[config.mk]
export PLATFORM = asap7
export DESIGN_NAME = nand_seq_alu_flat
export DESIGN_NICKNAME = d
export VERILOG_FILES = /design/src/rtl/nand_seq_alu_if.sv /design/src/rtl/nand_seq_alu.sv /design/src/flat_wrapper.sv
export SDC_FILE = /design/constraint.sdc
export NUM_CORES = 1
export LEC_CHECK = 0
export BUFFER_PORTS_ARGS = -buffer_cell BUFx3_ASAP7_75t_R
export CORE_ASPECT_RATIO = 0.75
export CORE_UTILIZATION = 63
export CORNER = BC
export CTS_BUF_LIST = BUFx2_ASAP7_75t_R
export DETAILED_ROUTE_END_ITERATION = 8
export PLACE_DENSITY_LB_ADDON = 0.08
export SYNTH_ARGS = -nofsm -noshare
export SYNTH_HDL_FRONTEND = slang
export SYNTH_SLANG_ARGS = --single-unit
[constraint.sdc]
# times in ps, capacitances in fF
create_clock -name clk -period 610 [get_ports clk]
set_input_delay 122 -clock clk [delete_from_list [all_inputs] [get_ports clk]]
set_output_delay 122 -clock clk [all_outputs]
set_load 1 [all_outputs]
[src/rtl/nand_seq_alu_if.sv]
// Command/result handshake bundle for nand_seq_alu.
// master drives commands and accepts results; slave is the ALU.
interface nand_seq_alu_if #(
    parameter int unsigned WIDTH = 8
);
    logic             in_valid;
    logic             in_ready;
    logic [2:0]       op;
    logic [WIDTH-1:0] a;
    logic [WIDTH-1:0] b;
    logic             out_valid;
    logic             out_ready;
    logic [WIDTH-1:0] y;
    logic             busy;

    modport master (
        output in_valid, op, a, b, out_ready,
        input  in_ready, out_valid, y, busy
    );

    modport slave (
        input  in_valid, op, a, b, out_ready,
        output in_ready, out_valid, y, busy
    );
endinterface

[src/rtl/nand_seq_alu.sv]
// Multi-cycle bitwise logic unit built from a single shared WIDTH-bit NAND stage.
// Optional NAND_SEQ_STATS_EN adds saturating pass_count/cmd_count outputs.
module nand_seq_alu #(
    parameter int unsigned WIDTH = 8
) (
    input  logic               clk,
    input  logic               rst_n,
    nand_seq_alu_if.slave      bus
`ifdef NAND_SEQ_STATS_EN
    ,
    output logic [15:0]        pass_count,
    output logic [15:0]        cmd_count
`endif
);

    localparam int unsigned OP_W   = 3;
    localparam int unsigned STEP_W = 3;

    localparam logic [OP_W-1:0] OP_NAND = 3'd0;
    localparam logic [OP_W-1:0] OP_AND  = 3'd1;
    localparam logic [OP_W-1:0] OP_NOT  = 3'd2;
    localparam logic [OP_W-1:0] OP_OR   = 3'd3;
    localparam logic [OP_W-1:0] OP_NOR  = 3'd4;
    localparam logic [OP_W-1:0] OP_XOR  = 3'd5;
    localparam logic [OP_W-1:0] OP_XNOR = 3'd6;
    localparam logic [OP_W-1:0] OP_BUF  = 3'd7;

    typedef enum logic [1:0] {S_IDLE, S_EXEC, S_DONE} state_t;
    typedef enum logic [2:0] {SRC_A, SRC_B, SRC_T, SRC_U, SRC_V, SRC_Y} src_t;
    typedef enum logic [1:0] {DST_T, DST_U, DST_V, DST_Y} dst_t;

    state_t            r_state;
    state_t            w_state_nxt;
    logic              r_in_ready;
    logic              r_out_valid;
    logic              r_busy;

    logic [OP_W-1:0]   r_op;
    logic [WIDTH-1:0]  r_a;
    logic [WIDTH-1:0]  r_b;
    logic [WIDTH-1:0]  r_t;
    logic [WIDTH-1:0]  r_u;
    logic [WIDTH-1:0]  r_v;
    logic [WIDTH-1:0]  r_y;
    logic [STEP_W-1:0] r_step;

    logic              w_accept;
    logic              w_exec;
    src_t              w_sel_x;
    src_t              w_sel_z;
    dst_t              w_dst;
    logic              w_last;
    logic [WIDTH-1:0]  w_x;
    logic [WIDTH-1:0]  w_z;
    logic [WIDTH-1:0]  w_nand;

    // NAND schedule: operand selects and destination for each (op, step)
    always_comb begin
        w_sel_x = SRC_A;
        w_sel_z = SRC_A;
        w_dst   = DST_Y;
        w_last  = 1'b1;
        case (r_op)
            OP_NAND: begin
                w_sel_x = SRC_A; w_sel_z = SRC_B; w_dst = DST_Y;
            end
            OP_AND, OP_BUF: begin
                if (r_step == STEP_W'(0)) begin
                    w_sel_x = SRC_A;
                    w_sel_z = (r_op == OP_AND) ? SRC_B : SRC_A;
                    w_dst   = DST_T;
                    w_last  = 1'b0;
                end else begin
                    w_sel_x = SRC_T; w_sel_z = SRC_T; w_dst = DST_Y;
                end
            end
            OP_NOT: begin
                w_sel_x = SRC_A; w_sel_z = SRC_A; w_dst = DST_Y;
            end
            OP_OR, OP_NOR: begin
                w_last = 1'b0;
                case (r_step)
                    STEP_W'(0): begin w_sel_x = SRC_A; w_sel_z = SRC_A; w_dst = DST_T; end
                    STEP_W'(1): begin w_sel_x = SRC_B; w_sel_z = SRC_B; w_dst = DST_U; end
                    STEP_W'(2): begin
                        w_sel_x = SRC_T; w_sel_z = SRC_U; w_dst = DST_Y;
                        w_last  = (r_op == OP_OR);
                    end
                    default: begin w_sel_x = SRC_Y; w_sel_z = SRC_Y; w_dst = DST_Y; w_last = 1'b1; end
                endcase
            end
            OP_XOR, OP_XNOR: begin
                w_last = 1'b0;
                case (r_step)
                    STEP_W'(0): begin w_sel_x = SRC_A; w_sel_z = SRC_B; w_dst = DST_T; end
                    STEP_W'(1): begin w_sel_x = SRC_A; w_sel_z = SRC_T; w_dst = DST_U; end
                    STEP_W'(2): begin w_sel_x = SRC_B; w_sel_z = SRC_T; w_dst = DST_V; end
                    STEP_W'(3): begin
                        w_sel_x = SRC_U; w_sel_z = SRC_V; w_dst = DST_Y;
                        w_last  = (r_op == OP_XOR);
                    end
                    default: begin w_sel_x = SRC_Y; w_sel_z = SRC_Y; w_dst = DST_Y; w_last = 1'b1; end
                endcase
            end
            default: begin
                w_sel_x = SRC_A; w_sel_z = SRC_A; w_dst = DST_Y;
            end
        endcase
    end

    // Operand muxes feeding the single NAND stage
    always_comb begin
        w_x = r_a;
        w_z = r_a;
        case (w_sel_x)
            SRC_A:   w_x = r_a;
            SRC_B:   w_x = r_b;
            SRC_T:   w_x = r_t;
            SRC_U:   w_x = r_u;
            SRC_V:   w_x = r_v;
            default: w_x = r_y;
        endcase
        case (w_sel_z)
            SRC_A:   w_z = r_a;
            SRC_B:   w_z = r_b;
            SRC_T:   w_z = r_t;
            SRC_U:   w_z = r_u;
            SRC_V:   w_z = r_v;
            default: w_z = r_y;
        endcase
    end

    assign w_nand = ~(w_x & w_z);

    // Next-state logic
    always_comb begin
        w_state_nxt = r_state;
        w_accept    = 1'b0;
        w_exec      = 1'b0;
        case (r_state)
            S_IDLE: begin
                if (bus.in_valid) begin
                    w_accept    = 1'b1;
                    w_state_nxt = S_EXEC;
                end
            end
            S_EXEC: begin
                w_exec = 1'b1;
                if (w_last) w_state_nxt = S_DONE;
            end
            S_DONE: begin
                if (bus.out_ready) w_state_nxt = S_IDLE;
            end
            default: w_state_nxt = S_IDLE;
        endcase
    end

    // Handshake outputs are registered from the next state
    always_ff @(posedge clk) begin
        if (!rst_n) begin
            r_state     <= S_IDLE;
            r_in_ready  <= 1'b1;
            r_out_valid <= 1'b0;
            r_busy      <= 1'b0;
        end else begin
            r_state     <= w_state_nxt;
            r_in_ready  <= (w_state_nxt == S_IDLE);
            r_out_valid <= (w_state_nxt == S_DONE);
            r_busy      <= (w_state_nxt != S_IDLE);
        end
    end

    always_ff @(posedge clk) begin
        if (!rst_n) begin
            r_op   <= '0;
            r_a    <= '0;
            r_b    <= '0;
            r_t    <= '0;
            r_u    <= '0;
            r_v    <= '0;
            r_y    <= '0;
            r_step <= '0;
        end else if (w_accept) begin
            r_op   <= bus.op;
            r_a    <= bus.a;
            r_b    <= bus.b;
            r_step <= '0;
        end else if (w_exec) begin
            r_step <= r_step + STEP_W'(1);
            case (w_dst)
                DST_T:   r_t <= w_nand;
                DST_U:   r_u <= w_nand;
                DST_V:   r_v <= w_nand;
                default: r_y <= w_nand;
            endcase
        end
    end

`ifdef NAND_SEQ_STATS_EN
    logic [15:0] r_pass_count;
    logic [15:0] r_cmd_count;

    // Saturating activity counters
    always_ff @(posedge clk) begin
        if (!rst_n) begin
            r_pass_count <= '0;
            r_cmd_count  <= '0;
        end else begin
            if (w_exec && (r_pass_count != 16'hFFFF)) r_pass_count <= r_pass_count + 16'd1;
            if (w_accept && (r_cmd_count != 16'hFFFF)) r_cmd_count <= r_cmd_count + 16'd1;
        end
    end

    assign pass_count = r_pass_count;
    assign cmd_count  = r_cmd_count;
`endif

    assign bus.in_ready  = r_in_ready;
    assign bus.out_valid = r_out_valid;
    assign bus.busy      = r_busy;
    assign bus.y         = r_y;

endmodule

[src/flat_wrapper.sv]
// flat-port wrapper written by rule: the top's interface ports become plain ports
module nand_seq_alu_flat 
#(
    parameter int unsigned WIDTH = 8
)
  (clk, rst_n, bus_in_valid, bus_op, bus_a, bus_b, bus_out_ready, bus_in_ready, bus_out_valid, bus_y, bus_busy);
  nand_seq_alu_if #(.WIDTH(WIDTH)) bus_i ();
  input  logic clk;
  input  logic rst_n;
  input wire logic [$bits(bus_i.in_valid)-1:0] bus_in_valid;
  input wire logic [$bits(bus_i.op)-1:0] bus_op;
  input wire logic [$bits(bus_i.a)-1:0] bus_a;
  input wire logic [$bits(bus_i.b)-1:0] bus_b;
  input wire logic [$bits(bus_i.out_ready)-1:0] bus_out_ready;
  output wire logic [$bits(bus_i.in_ready)-1:0] bus_in_ready;
  output wire logic [$bits(bus_i.out_valid)-1:0] bus_out_valid;
  output wire logic [$bits(bus_i.y)-1:0] bus_y;
  output wire logic [$bits(bus_i.busy)-1:0] bus_busy;
  assign bus_i.in_valid = bus_in_valid;
  assign bus_i.op = bus_op;
  assign bus_i.a = bus_a;
  assign bus_i.b = bus_b;
  assign bus_i.out_ready = bus_out_ready;
  assign bus_in_ready = bus_i.in_ready;
  assign bus_out_valid = bus_i.out_valid;
  assign bus_y = bus_i.y;
  assign bus_busy = bus_i.busy;
  nand_seq_alu #(.WIDTH(WIDTH)) u_core (.clk(clk), .rst_n(rst_n), .bus(bus_i));
endmodule
# ---- After elaboration in Yosys (flattened, before gate mapping)
# Cells that the tools add are included.
dict set report totals {
  ff_bits 59
  in_bits 23
  out_inout_bits 11
  wordCells 88
}
dict set report op_classes {
  add_sub_neg 1
  n_eq_ne 23
  muxes 26
  bitwise_logic 5
  n_reduce_logical 21
}
# cell count
set op_table {}
lappend op_table {{$pmux W8 S5} 2}
lappend op_table {{$pmux W3 S3} 4}
lappend op_table {{$eq A3 B2 Y1 const B} 8}
lappend op_table {{$eq A3 B3 Y1 const B} 6}
lappend op_table {{$pmux W3 S5} 1}
lappend op_table {{$reduce_or A2 Y1} 7}
lappend op_table {{$eq A3 B1 Y1 const B} 4}
lappend op_table {{$logic_not A3 Y1} 4}
lappend op_table {{$pmux W2 S3} 2}
lappend op_table {{$pmux W3 S4} 1}
lappend op_table {{$reduce_and A3 Y1} 4}
lappend op_table {{$mux W2} 5}
lappend op_table {{$and A8 B8 Y8} 1}
lappend op_table {{$not A8 Y8} 1}
lappend op_table {{$pmux W2 S4} 1}
lappend op_table {{$eq A2 B2 Y1 const B} 3}
lappend op_table {{$logic_not A2 Y1} 3}
lappend op_table {{$reduce_or A3 Y1} 2}
lappend op_table {{$mux W1} 5}
lappend op_table {{$eq A2 B1 Y1 const B} 2}
lappend op_table {{$pmux W1 S2} 2}
lappend op_table {{$pmux W2 S2} 1}
lappend op_table {{$add A3 B1 Y3 const B} 1}
lappend op_table {{$mux W3} 1}
lappend op_table {{3 further kinds} 5}

# ---- Depth between registers and ports, before layout
# Gate-level depths: netlist of the first run.
dict set report depth {
  word_depth 8
  depth_mapped 9
  ltp_nobuf 6
}

# ---- Worst setup path after synthesis of the first run
# OpenSTA, ideal clock, no wires.
dict set report synth_path {
  kind {input-to-reg}
  from {input bus_in_valid}
  to {register u_core.r_b[0]}
  setup_ps 10.1
  arrival_time_ps 224.1
  required_ps 599.9
  path_slack_ps 375.8
  stages 5
  n_path_buf 2
  path_cell_list {INVx1 -> OR3x1 -> BUFx2 -> BUFx2 -> OA211x2}
}
dict set report synth_between {
  elab_chain_len 2
}
# element line
set synth_rtl {}
lappend synth_rtl {{start, declared} flat_wrapper.sv:10} ;# input wire logic [$bits(bus_i.in_valid)-1:0] bus_in_valid;
lappend synth_rtl {{$mux W1} nand_seq_alu.sv:142} ;# if (bus.in_valid) begin
lappend synth_rtl {{$mux W1} nand_seq_alu.sv:140} ;# case (r_state)
lappend synth_rtl {{end signal, assigned} nand_seq_alu.sv:186} ;# r_b <= bus.b;
lappend synth_rtl {{end, declared} nand_seq_alu.sv:40} ;# logic [WIDTH-1:0] r_b;
# Every way passes these cells.
# A chain may end at the register's enable or synchronous reset.

# ---- Worst setup path after layout of the first run
dict set report layout_path {
  from {register u_core.r_op[1]}
  to {register u_core.r_u[4]}
}
dict set report layout_between {
  elab_chain_len 8
  elab_cells_between_ends 33
  cone_classes {eq/ne: 16; mux: 7; bitwise: 2; reduce/logical: 8}
}
# element line
set layout_rtl {}
lappend layout_rtl {{start, declared} nand_seq_alu.sv:38} ;# logic [OP_W-1:0] r_op;
lappend layout_rtl {{start signal, assigned} nand_seq_alu.sv:184} ;# r_op <= bus.op;
lappend layout_rtl {{$eq A3 B1 Y1} {nand_seq_alu.sv:63, nand_seq_alu.sv:70}}
lappend layout_rtl {{$mux W1} nand_seq_alu.sv:70} ;# w_sel_z = (r_op == OP_AND) ? SRC_B : SRC_A;
lappend layout_rtl {{$mux W3} nand_seq_alu.sv:68} ;# if (r_step == STEP_W'(0)) begin
lappend layout_rtl {{$pmux W3 S5} nand_seq_alu.sv:63} ;# case (r_op)
lappend layout_rtl {{$eq A3 B3 Y1 (tied with other cells)} nand_seq_alu.sv:123} ;# case (w_sel_z)
lappend layout_rtl {{$pmux W8 S5} nand_seq_alu.sv:123}
lappend layout_rtl {{$and A8 B8 Y8} nand_seq_alu.sv:133} ;# assign w_nand = ~(w_x & w_z);
lappend layout_rtl {{$not A8 Y8} nand_seq_alu.sv:133}
lappend layout_rtl {{end signal, assigned} nand_seq_alu.sv:192} ;# DST_U: r_u <= w_nand;
lappend layout_rtl {{end, declared} nand_seq_alu.sv:42} ;# logic [WIDTH-1:0] r_u;
# Parallel ways exist; a longest one is shown, timed or not.

==> metrics.md, run 1 <==
| Metric | Value |
|---|---|
| Tot GR Track Use | `a little over a tenth` |
| Crit Path Category | `reg -> reg` |
| Vias | `around 3600` |
| Switching share of total power | `34.37%` |
| Max VDD drop | `between 0.002 and 0.003 V` |
| Die ar. | `around 120 µm²` |
| Core area | `between 70 and 80 µm²` |
| Worst Hold Path Cells | `2` |
| Ys Warns | `1` |
| Worst-skew pair later-pin latency | `~48 ps` |
| Max-Cap Viols | `0` |
| Vias in the first global route | `3211` |
| Post-DP Area | `between 50 and 60 µm²` |
| Sum of negative setup slack | `0 ps` |
| Simple-Gate Fraction of Synth Area | `between 15 and 20%` |
| CP bufs+invs | `0` |
| I/O pins | `34` |
| Worst Setup Start Kind | `flip-flop` |
| Post-DP HPWL | `approximately 740 µm` |
| Area Overhead vs Synth | `6.166%` |
| Grt total ovfl | `0` |
| H-tree Lvls | `3` |
| Design area | `55.48 µm²` |
| Leakage | `~34 nW` |
| Multi-input logic area | `approximately 32 µm²` |
| Mapped Cells | `357` |
| Fmax | `about 3500 MHz` |
| Switching pwr | `between 0.1 and 0.15 mW` |
| Post-synthesis adder-cell area fraction | `0%` |
| First drt pass iteration count | `4` |
| Largest family of logic cells by synthesized area | `compound AO/OA/AOI/OAI gates` |
| Critical path's largest stage delay | `86 ps` |
| Worst-path clk slew | `~27 ps` |
| Status | `completed` |
| Netlist cell types | `35` |
| Min cycle time layout | `slightly below 300 ps` |
| Layout Skew | `between 4 and 5 ps` |
| Most frequent cells in the layout | `DFFHQNx1, OA211x2, OR2x2` |
| Worst reg2reg path depth | `6` |
| FF+latch area | `around 17 µm²` |
| Post-CTS Setup Bufs | `0` |
| Data arrival time of the critical path | `327 ps` |
| Seq/Total Area, Yosys | `32.37%` |
| Final Max Tran Viols | `0` |
| Largest net degree at the start of global routing | `40` |
| Worst-path fanout max | `16` |
| CTS sink count | `58` |
| Die H | `between 9 and 10 µm` |
| Max stage delay cell, worst path | `DFFHQNx1` |
| PostCTS Resize Cnt | `0` |
| Initial Utilization | `about 66%` |
| Unrepaired setup endpoints after global routing | `no` |
| Reg power frac | `48.5%` |
| Iter 0 DRT Violations | `84` |
| Clock Tree Root | `BUFx2` |
| M4 WL | `around 160 µm` |
| CTS tree | `done` |
| Fin crit share | `between 40% and 50%` |
| Nets | `~400` |
| Levels on crit path | `6` |
| Average wire per standard cell | `2.416 µm` |
| M3 wire len | `between 400 and 500 µm` |
| Comb power frac | `between 20 and 30%` |
| Remaining antenna violation count | `0` |
| Top_reg_cell synth | `DFFHQNx1` |
| Syn Nets | `380` |
| CP Cell Sequence | `XNOR2x1 > OA22x2 > NOR2x1 > OR4x1 > AOI21x1 > OA31x2` |
| Slew headroom | `26.84%` |
| Xor and xnor area share after synthesis | `about 1.3%` |
| Clk pwr share | `23.7%` |
| P per Cell Area | `between 6000 and 7000 mW/mm²` |
| Kind of end point of the critical path | `flip-flop` |
| CP required | `about 650 ps` |
| Fillers | `around 390` |
| Syn Area/Cell | `around 0.15 µm²` |
| DRC | `0` |
| Fraction of layout cells with a size suffix above 1 | `between 50% and 60%` |
| Least-Margin Pin Slew | `roughly 230 ps` |
| Die Wd | `between 10 and 15 µm` |
| Bufs on Longest Clock Path | `2` |
| Cts hold-fix bufs | `0` |
| Wire length on M2 | `417 µm` |
| Total CTS buffers | `9` |
| Inserted Diodes | `0` |
| FF+latch count, synth | `58` |
| IO Port Bufs | `33` |
| First-pass GRT wire length | `around 1600 µm` |
| Post-synthesis compound-gate area fraction | `approximately 40%` |
| GP Congestion | `between 0.6 and 0.7` |
| Most common cell after layout, fill and taps aside | `DFFHQNx1` |
| Share of flip-flops with an asynchronous set or reset | `0%` |
| Row cnt | `28` |
| Final core occ | `~70%` |
| Vias/cell | `8.295` |
| Final setup vio count | `0` |
| Final hold vios | `0` |
| Top Family by Delay on Critical Path | `flip-flops` |
| Final wirelength | `around 1100 µm` |
| Synthesized area | `approximately 52 µm²` |
| Internal power | `about 0.24 mW` |
| Hold Path Class | `reg -> reg` |
## worst register-to-register path: stages (launching register included)
cell and delay (ps):
DFFHQNx1 86, XNOR2x1 32, OA22x2 23, NOR2x1 10, OR4x1 74, AOI21x1 30, OA31x2 25
## layout make-up
class                   instances  area share, %
inverters                      22          1.761
flip-flops and latches         58          30.49
clock inverters                 7         0.9987
clock buffers                   9          1.183
repair buffers                 33          5.204
well taps                      56          2.943
multi-input cells             252          57.42
## final timing paths
check | slack (ps) | endpoint | startpoint
max | 321 | u_core.r_u[4]$_SDFFE_PN0P_ | u_core.r_op[1]$_SDFFE_PN0P_
min | 54 | u_core.r_v[5]$_SDFFE_PN0P_ | u_core.r_v[5]$_SDFFE_PN0P_
max reg2reg | 321 | u_core.r_u[4]$_SDFFE_PN0P_ | u_core.r_op[1]$_SDFFE_PN0P_
min reg2reg | 54 | u_core.r_v[5]$_SDFFE_PN0P_ | u_core.r_v[5]$_SDFFE_PN0P_
## Yosys cell counts (2+ instances only)
cell | count | share of area [%]
OA222x2 | 8 | 2.7
XNOR2x1 | 2 | 0.67
BUFx6f | 5 | 1.4
NAND2x1 | 26 | 4.4
OR2x2 | 34 | 5.7
DFFHQNx1 | 58 | 32
OA21x2 | 12 | 2.3
AOI22x1 | 3 | 0.84
OA211x2 | 37 | 8.3
AO21x1 | 27 | 4.5
BUFx3 | 6 | 1.0
AO31x2 | 2 | 0.89
INVx1 | 21 | 1.8
OA22x2 | 2 | 0.56
AND4x1 | 2 | 0.39
AND2x2 | 4 | 0.67
AO21x2 | 2 | 0.39
AOI21x1 | 26 | 5.8
AND5x2 | 8 | 4.5
OA31x2 | 32 | 13
OR3x1 | 9 | 1.5
BUFx2 | 12 | 1.7
OR4x1 | 3 | 0.59
AND3x1 | 3 | 0.50
NOR2x1 | 3 | 0.50
## stage by stage
| stage | setup slack [ps] | total power, mW | std cells | hold slack [ps] |
|---|---|---|---|---|
| 6_report | 321.0 | 0.3653 | 437 | 53.70 |
| 4_1_cts | 328.5 | 0.3651 | 437 | 53.38 |
| 3_3_place_gp | 284.7 | 0.2819 | 421 | 52.17 |
| 3_5_place_dp | 281.9 | 0.2833 | 421 | 52.77 |
| 2_1_floorplan | 375.8 | 0.2676 | 357 | 50.47 |
| 5_1_grt | 317.3 | 0.3752 | 437 | 54.82 |
## routing by layer
metal / share of wire, % / GRT usage [%] / up-vias
M1: - / - / 1365
M2: 39 / 27.38 / 1964
M3: 43 / 17.87 / 267
M4: 15 / 4.909 / 29
M5: 1.6 / 2.451 / 0
M6: 0 / 0 / 0
M7: 0 / 0 / -
## kinds of logic after synthesis
logic type	count (synthesis)
and+or+nand+nor	95
xor gates and xnor gates	4
AOI/OAI and AO/OA	153
DFF	58
buffers and inverters	47
## power by group through the flow
stage               Combinational [mW]  Clock, mW  Sequential [mW]
finish                           0.102     0.0865            0.177
global route                     0.106     0.0920            0.178
CTS                              0.101     0.0872            0.177
detailed placement               0.101          0            0.182
global placement                0.0998          0            0.182
floorplan                       0.0909          0            0.177
## registers in the layout (all words and copies together), names as in the netlist
name and count:
u_core.r_u 8, u_core.r_v 8, u_core.bus.out_valid 1, u_core.r_op 3, u_core.bus.busy 1, u_core.r_b 8
u_core.bus.y 8, u_core.r_a 8, u_core.r_step 3, u_core.bus.in_ready 1, u_core.r_t 8, u_core.r_state 1
(Power assumes the default switching activity.)
==> run 2, diff against run 1 <==
--- a/config.mk
+++ b/config.mk
@@ -7,7 +7,7 @@
 export LEC_CHECK = 0
 export BUFFER_PORTS_ARGS = -buffer_cell BUFx3_ASAP7_75t_R
 export CORE_ASPECT_RATIO = 0.75
-export CORE_UTILIZATION = 63
+export CORE_UTILIZATION = 62
 export CORNER = BC
 export CTS_BUF_LIST = BUFx2_ASAP7_75t_R
 export DETAILED_ROUTE_END_ITERATION = 8
==> constraint.sdc (replaced) <==
# times in ps, capacitances in fF
create_clock -name clk -period 280 [get_ports clk]
set_input_delay 56 -clock clk [delete_from_list [all_inputs] [get_ports clk]]
set_output_delay 56 -clock clk [all_outputs]
set_load 1 [all_outputs]
==> metrics.md, run 2 (synthesis gave the netlist of run 1 again) <==
| Metric | Value |
|---|---|
| Worst-path clk slew | `~21 ps` |
| Comb power frac | `29.0%` |
| Final wirelength | `1056 µm` |
| Fin crit share | `between 80% and 90%` |
| Fillers | `between 400 and 500` |
| Placed cell count | `about 430` |
| Multi-input logic area | `around 32 µm²` |
| Switching pwr | `approximately 0.26 mW` |
| GP Congestion | `roughly 0.60` |
| Clock Tree Root | `BUFx2` |
| Layout Skew | `between 3 and 4 ps` |
| Post-CTS Setup Bufs | `0` |
| Vias/cell | `just over 8` |
| Final hold vios | `0` |
| Bufs on Longest Clock Path | `2` |
| Reg power frac | `roughly half` |
| Hold Path Class | `in -> reg` |
| Vias in the first global route | `between 3000 and 4000` |
| Final Max Tran Viols | `0` |
| Row cnt | `29` |
| Min cycle time layout | `241.2 ps` |
| DRC | `0` |
| Leakage | `~35 nW` |
| Clk pwr share | `21.5%` |
| Final core occ | `68.08%` |
| Most frequent cells in the layout | `DFFHQNx1, BUFx3, OA211x2` |
| Fmax | `between 4000 and 5000 MHz` |
| PostCTS Resize Cnt | `0` |
| CTS tree | `done` |
| H-tree Lvls | `3` |
| First drt pass iteration count | `4` |
| FF+latch area | `about 17 µm²` |
| Worst-skew pair later-pin latency | `44 ps` |
| I/O pins | `34` |
| Hold WS | `~28 ps` |
| Data arrival time of the critical path | `278 ps` |
| IO Port Bufs | `33` |
| Initial Utilization | `between 60% and 70%` |
| Average wire per standard cell | `2.373 µm` |
| Worst Setup Start Kind | `flip-flop` |
| Max-Cap Viols | `0` |
| Grt total ovfl | `0` |
| Iter 0 DRT Violations | `77` |
| Sum of negative setup slack | `0 ps` |
| Kind of end point of the critical path | `flip-flop` |
| Status | `completed` |
| Die H | `roughly 10 µm` |
| Most common cell after layout, fill and taps aside | `DFFHQNx1` |
| Design area | `approximately 56 µm²` |
| CP required | `317 ps` |
| Unrepaired setup endpoints after global routing | `no` |
| Die Wd | `12.60 µm` |
| Post-DP HPWL | `740.6 µm` |
| Slew headroom | `between 70 and 80%` |
| Post-DP Area | `between 50 and 60 µm²` |
| CTS sink count | `between 50 and 60` |
| Fin cells | `between 400 and 500` |
| Largest net degree at the start of global routing | `33` |
| Least-Margin Pin Slew | `94.35 ps` |
| Core area | `82.45 µm²` |
| Vias | `about 3700` |
| First-pass GRT wire length | `~1700 µm` |
| Remaining antenna violation count | `0` |
| Fraction of layout cells with a size suffix above 1 | `around 52%` |
| P per Cell Area | `13770 mW/mm²` |
| Internal power | `between 0.5 and 0.6 mW` |
| Nets | `between 400 and 500` |
| Final setup vio count | `0` |
| Inserted Diodes | `0` |
| Crit Path Category | `reg -> reg` |
| Cts hold-fix bufs | `0` |
| Worst-path fanout max | `16` |
| Tot GR Track Use | `10.61%` |
| Area Overhead vs Synth | `7.421%` |
| Max VDD drop | `~0.0046 V` |
| Switching share of total power | `about a third` |
| Die ar. | `~130 µm²` |
| Total CTS buffers | `9` |
==> run 2: changes by cell type in the layout (fill, tap and decap cells not counted), sizes merged <==
cell,previous run,this run
INV,29,26
BUF,42,51
==> run 2: final timing paths <==
check,startpoint,to,slack [ps],cells past startpoint
max reg2reg,u_core.r_op[2]$_SDFFE_PN0P_,u_core.r_t[2]$_SDFFE_PN0P_,39,8
min,bus_a[7],u_core.r_a[7]$_SDFFE_PN0P_,28,2
max,u_core.r_op[2]$_SDFFE_PN0P_,u_core.r_t[2]$_SDFFE_PN0P_,39,8
min reg2reg,u_core.r_v[2]$_SDFFE_PN0P_,u_core.r_v[2]$_SDFFE_PN0P_,54,2
==> run 2: area by class of cell <==
cell class | instances | share of cell area [%]
clock buffers | 10 | 1.299
well taps | 58 | 3.013
inverters | 22 | 1.740
multi-input cells | 252 | 56.75
flip-flops and latches | 58 | 30.13
repair buffers | 41 | 6.597
clock inverters | 4 | 0.4675
==> run 2: critical path, stage by stage, from the launching register on <==
cell and delay (ps):
DFFHQNx1 56, BUFx3 26, AND2x2 20, OA22x2 21, OR2x2 18, OR3x1 21, BUFx3 26, AOI21x1 14
OA31x2 24
==> run 2: per-layer routing <==
metal	wire length, µm	track usage [%]
M4	136	3.858
M7	0	0
M6	0	0
M2	458	27.92
M5	18	2.441
M3	442	17.82
==> run 2: metrics by stage <==
stage                     worst slack (ps)  total power [mW]
after floorplan                      52.27            0.5829
after global placement               41.29            0.6159
after detailed placement             39.81            0.6175
after CTS                            41.46            0.7736
after global routing                 31.39            0.7944
final                                38.79            0.7729
==> run 2: power groups by stage <==
| stage | combinational [mW] | sequential (mW) | clock, mW |
|---|---|---|---|
| 2_1_floorplan | 0.198 | 0.385 | 0 |
| 3_3_place_gp | 0.222 | 0.394 | 0 |
| 3_5_place_dp | 0.223 | 0.394 | 0 |
| 4_1_cts | 0.224 | 0.382 | 0.168 |
| 5_1_grt | 0.233 | 0.385 | 0.177 |
| 6_report | 0.224 | 0.383 | 0.166 |
==> run 3, diff against run 2 <==
--- a/config.mk
+++ b/config.mk
@@ -7,9 +7,9 @@
 export LEC_CHECK = 0
 export BUFFER_PORTS_ARGS = -buffer_cell BUFx3_ASAP7_75t_R
 export CORE_ASPECT_RATIO = 0.75
-export CORE_UTILIZATION = 62
+export CORE_UTILIZATION = 60
 export CORNER = BC
-export CTS_BUF_LIST = BUFx2_ASAP7_75t_R
+export CTS_BUF_LIST = BUFx8_ASAP7_75t_R BUFx16f_ASAP7_75t_R
 export DETAILED_ROUTE_END_ITERATION = 8
 export PLACE_DENSITY_LB_ADDON = 0.08
 export SYNTH_ARGS = -nofsm -noshare
==> metrics.md, run 3 (synthesis gave the netlist of run 1 again) <==
| Metric | Value |
|---|---|
| Post-CTS Setup Bufs | `0` |
| Final setup vio count | `0` |
| Fin crit share | `slightly below 90%` |
| Most frequent cells in the layout | `DFFHQNx1, BUFx3, OA211x2` |
| Most common cell after layout, fill and taps aside | `DFFHQNx1` |
| R2R Setup Slk | `roughly 35 ps` |
| Multi-input logic area | `around 32 µm²` |
| M4 WL | `138 µm` |
| Worst-skew pair later-pin latency | `between 40 and 50 ps` |
| Final Worst Setup Slack | `35.07 ps` |
| GP Congestion | `0.5599` |
| M3 wire len | `roughly 520 µm` |
| Crit. Startpoint | `u_core.r_op[0]$_SDFFE_PN0P_` |
| Row cnt | `29` |
| Final hold vios | `0` |
| Die ar. | `approximately 130 µm²` |
| H-tree Lvls | `3` |
| First drt pass iteration count | `4` |
| Final core occ | `68.69%` |
| Post-DP HPWL | `750 µm` |
| Area Overhead vs Synth | `10.60%` |
| IO Port Bufs | `33` |
| Max VDD drop | `around 0.0076 V` |
| Hold WS | `33.31 ps` |
| Wire length on M2 | `roughly 430 µm` |
| Final wirelength | `approximately 1100 µm` |
| DRC | `0` |
| I/O pins | `34` |
| Bufs on Longest Clock Path | `2` |
| Fillers | `around 440` |
| Vias in the first global route | `roughly 3300` |
| Leakage | `~37 nW` |
| Cts hold-fix bufs | `0` |
| Least-Margin Pin Slew | `between 90 and 100 ps` |
| Status | `completed` |
| Tot GR Track Use | `between 10 and 15%` |
| Core area | `about 84 µm²` |
| Largest net degree at the start of global routing | `32` |
| Min cycle time layout | `244.9 ps` |
| Slew headroom | `a little over two thirds` |
| Nets | `about 410` |
| Hold_sp | `rst_n` |
| Vias | `around 3800` |
| Initial Utilization | `roughly 62%` |
| Kind of end point of the critical path | `flip-flop` |
| Layout Skew | `roughly 2.5 ps` |
| Data arrival time of the critical path | `roughly 280 ps` |
| CTS sink count | `slightly below 60` |
| Fraction of layout cells with a size suffix above 1 | `between 50 and 60%` |
| First-pass GRT wire length | `approximately 1700 µm` |
| PostCTS Resize Cnt | `0` |
| Vias/cell | `8.411` |
| Clock Tree Root | `BUFx8` |
| Grt total ovfl | `0` |
| FF+latch area | `16.91 µm²` |
| Worst Setup Start Kind | `flip-flop` |
| Unrepaired setup endpoints after global routing | `no` |
| Worst-path clk slew | `~11 ps` |
| Average wire per standard cell | `between 2 and 2.5 µm` |
| Max-Cap Viols | `0` |
| Fmax | `4083 MHz` |
| Sum of negative setup slack | `0 ps` |
| Crit Path Category | `reg -> reg` |
| Total CTS buffers | `9` |
| Die Wd | `between 10 and 15 µm` |
| Worst R2R Start | `u_core.r_op[0]$_SDFFE_PN0P_` |
| Inserted Diodes | `0` |
| Worst-path fanout max | `10` |
| Hold Path Class | `in -> reg` |
| CTS tree | `done` |
| Die H | `roughly 10 µm` |
| Final Max Tran Viols | `0` |
| Place WS | `35.79 ps` |
| P per Cell Area | `between 15000 and 20000 mW/mm²` |
| Remaining antenna violation count | `0` |
| Iter 0 DRT Violations | `92` |
| CP required | `~310 ps` |
## run 3: cell count changes in the layout (fill, tap and decap cells not counted), sizes merged
cell  delta
BUF      +4
INV      -1
## run 3: worst paths after layout
kind                                           to  cells past startpoint
setup reg to reg       u_core.r_v[5]$_SDFFE_PN0P_                      6
hold reg to reg        u_core.r_v[5]$_SDFFE_PN0P_                      2
setup / recovery       u_core.r_v[5]$_SDFFE_PN0P_                      6
hold / removal    u_core.bus.out_valid$_SDFF_PN0_                      3
## run 3: routing by layer
metal	GRT usage, %	vias to the layer above	share of wire, %
M5	3.160	0	2.4
M3	20.76	284	46
M1	-	1382	-
M7	0	-	0
M2	25.75	2062	39
M6	0	0	0
M4	3.045	40	12
## run 3: through the flow
step | std cells | power, mW | cell area, µm²
floorplan | 357 | 0.5829 | 52.25
global placement | 432 | 0.6168 | 55.17
detailed placement | 432 | 0.6178 | 55.17
CTS | 448 | 0.9720 | 57.80
global route | 448 | 0.9934 | 57.80
finish | 448 | 0.9706 | 57.80
## run 3: final cells by class
type,instances,share of cell area (%)
clock buffers,13,4.188
inverters,22,1.690
clock inverters,3,0.3532
repair buffers,42,6.458
multi-input cells,252,55.12
flip-flops and latches,58,29.26
well taps,58,2.926
## run 3: report_power, final
| part | switching [mW] | leakage, nW | total (mW) | internal (mW) |
|---|---|---|---|---|
| Combinational | 0.113 | 25.2 | 0.226 | 0.114 |
| Sequential | 0.0311 | 9.43 | 0.386 | 0.355 |
| Clock | 0.130 | 2.28 | 0.358 | 0.229 |
## run 3: critical path, stage by stage, from the launching register on
cell and delay [ps]:
DFFHQNx1 68, NOR2x2 23, NAND2x1 20, AO21x1 35, OA222x2 36, OA211x2 26, OA31x2 24
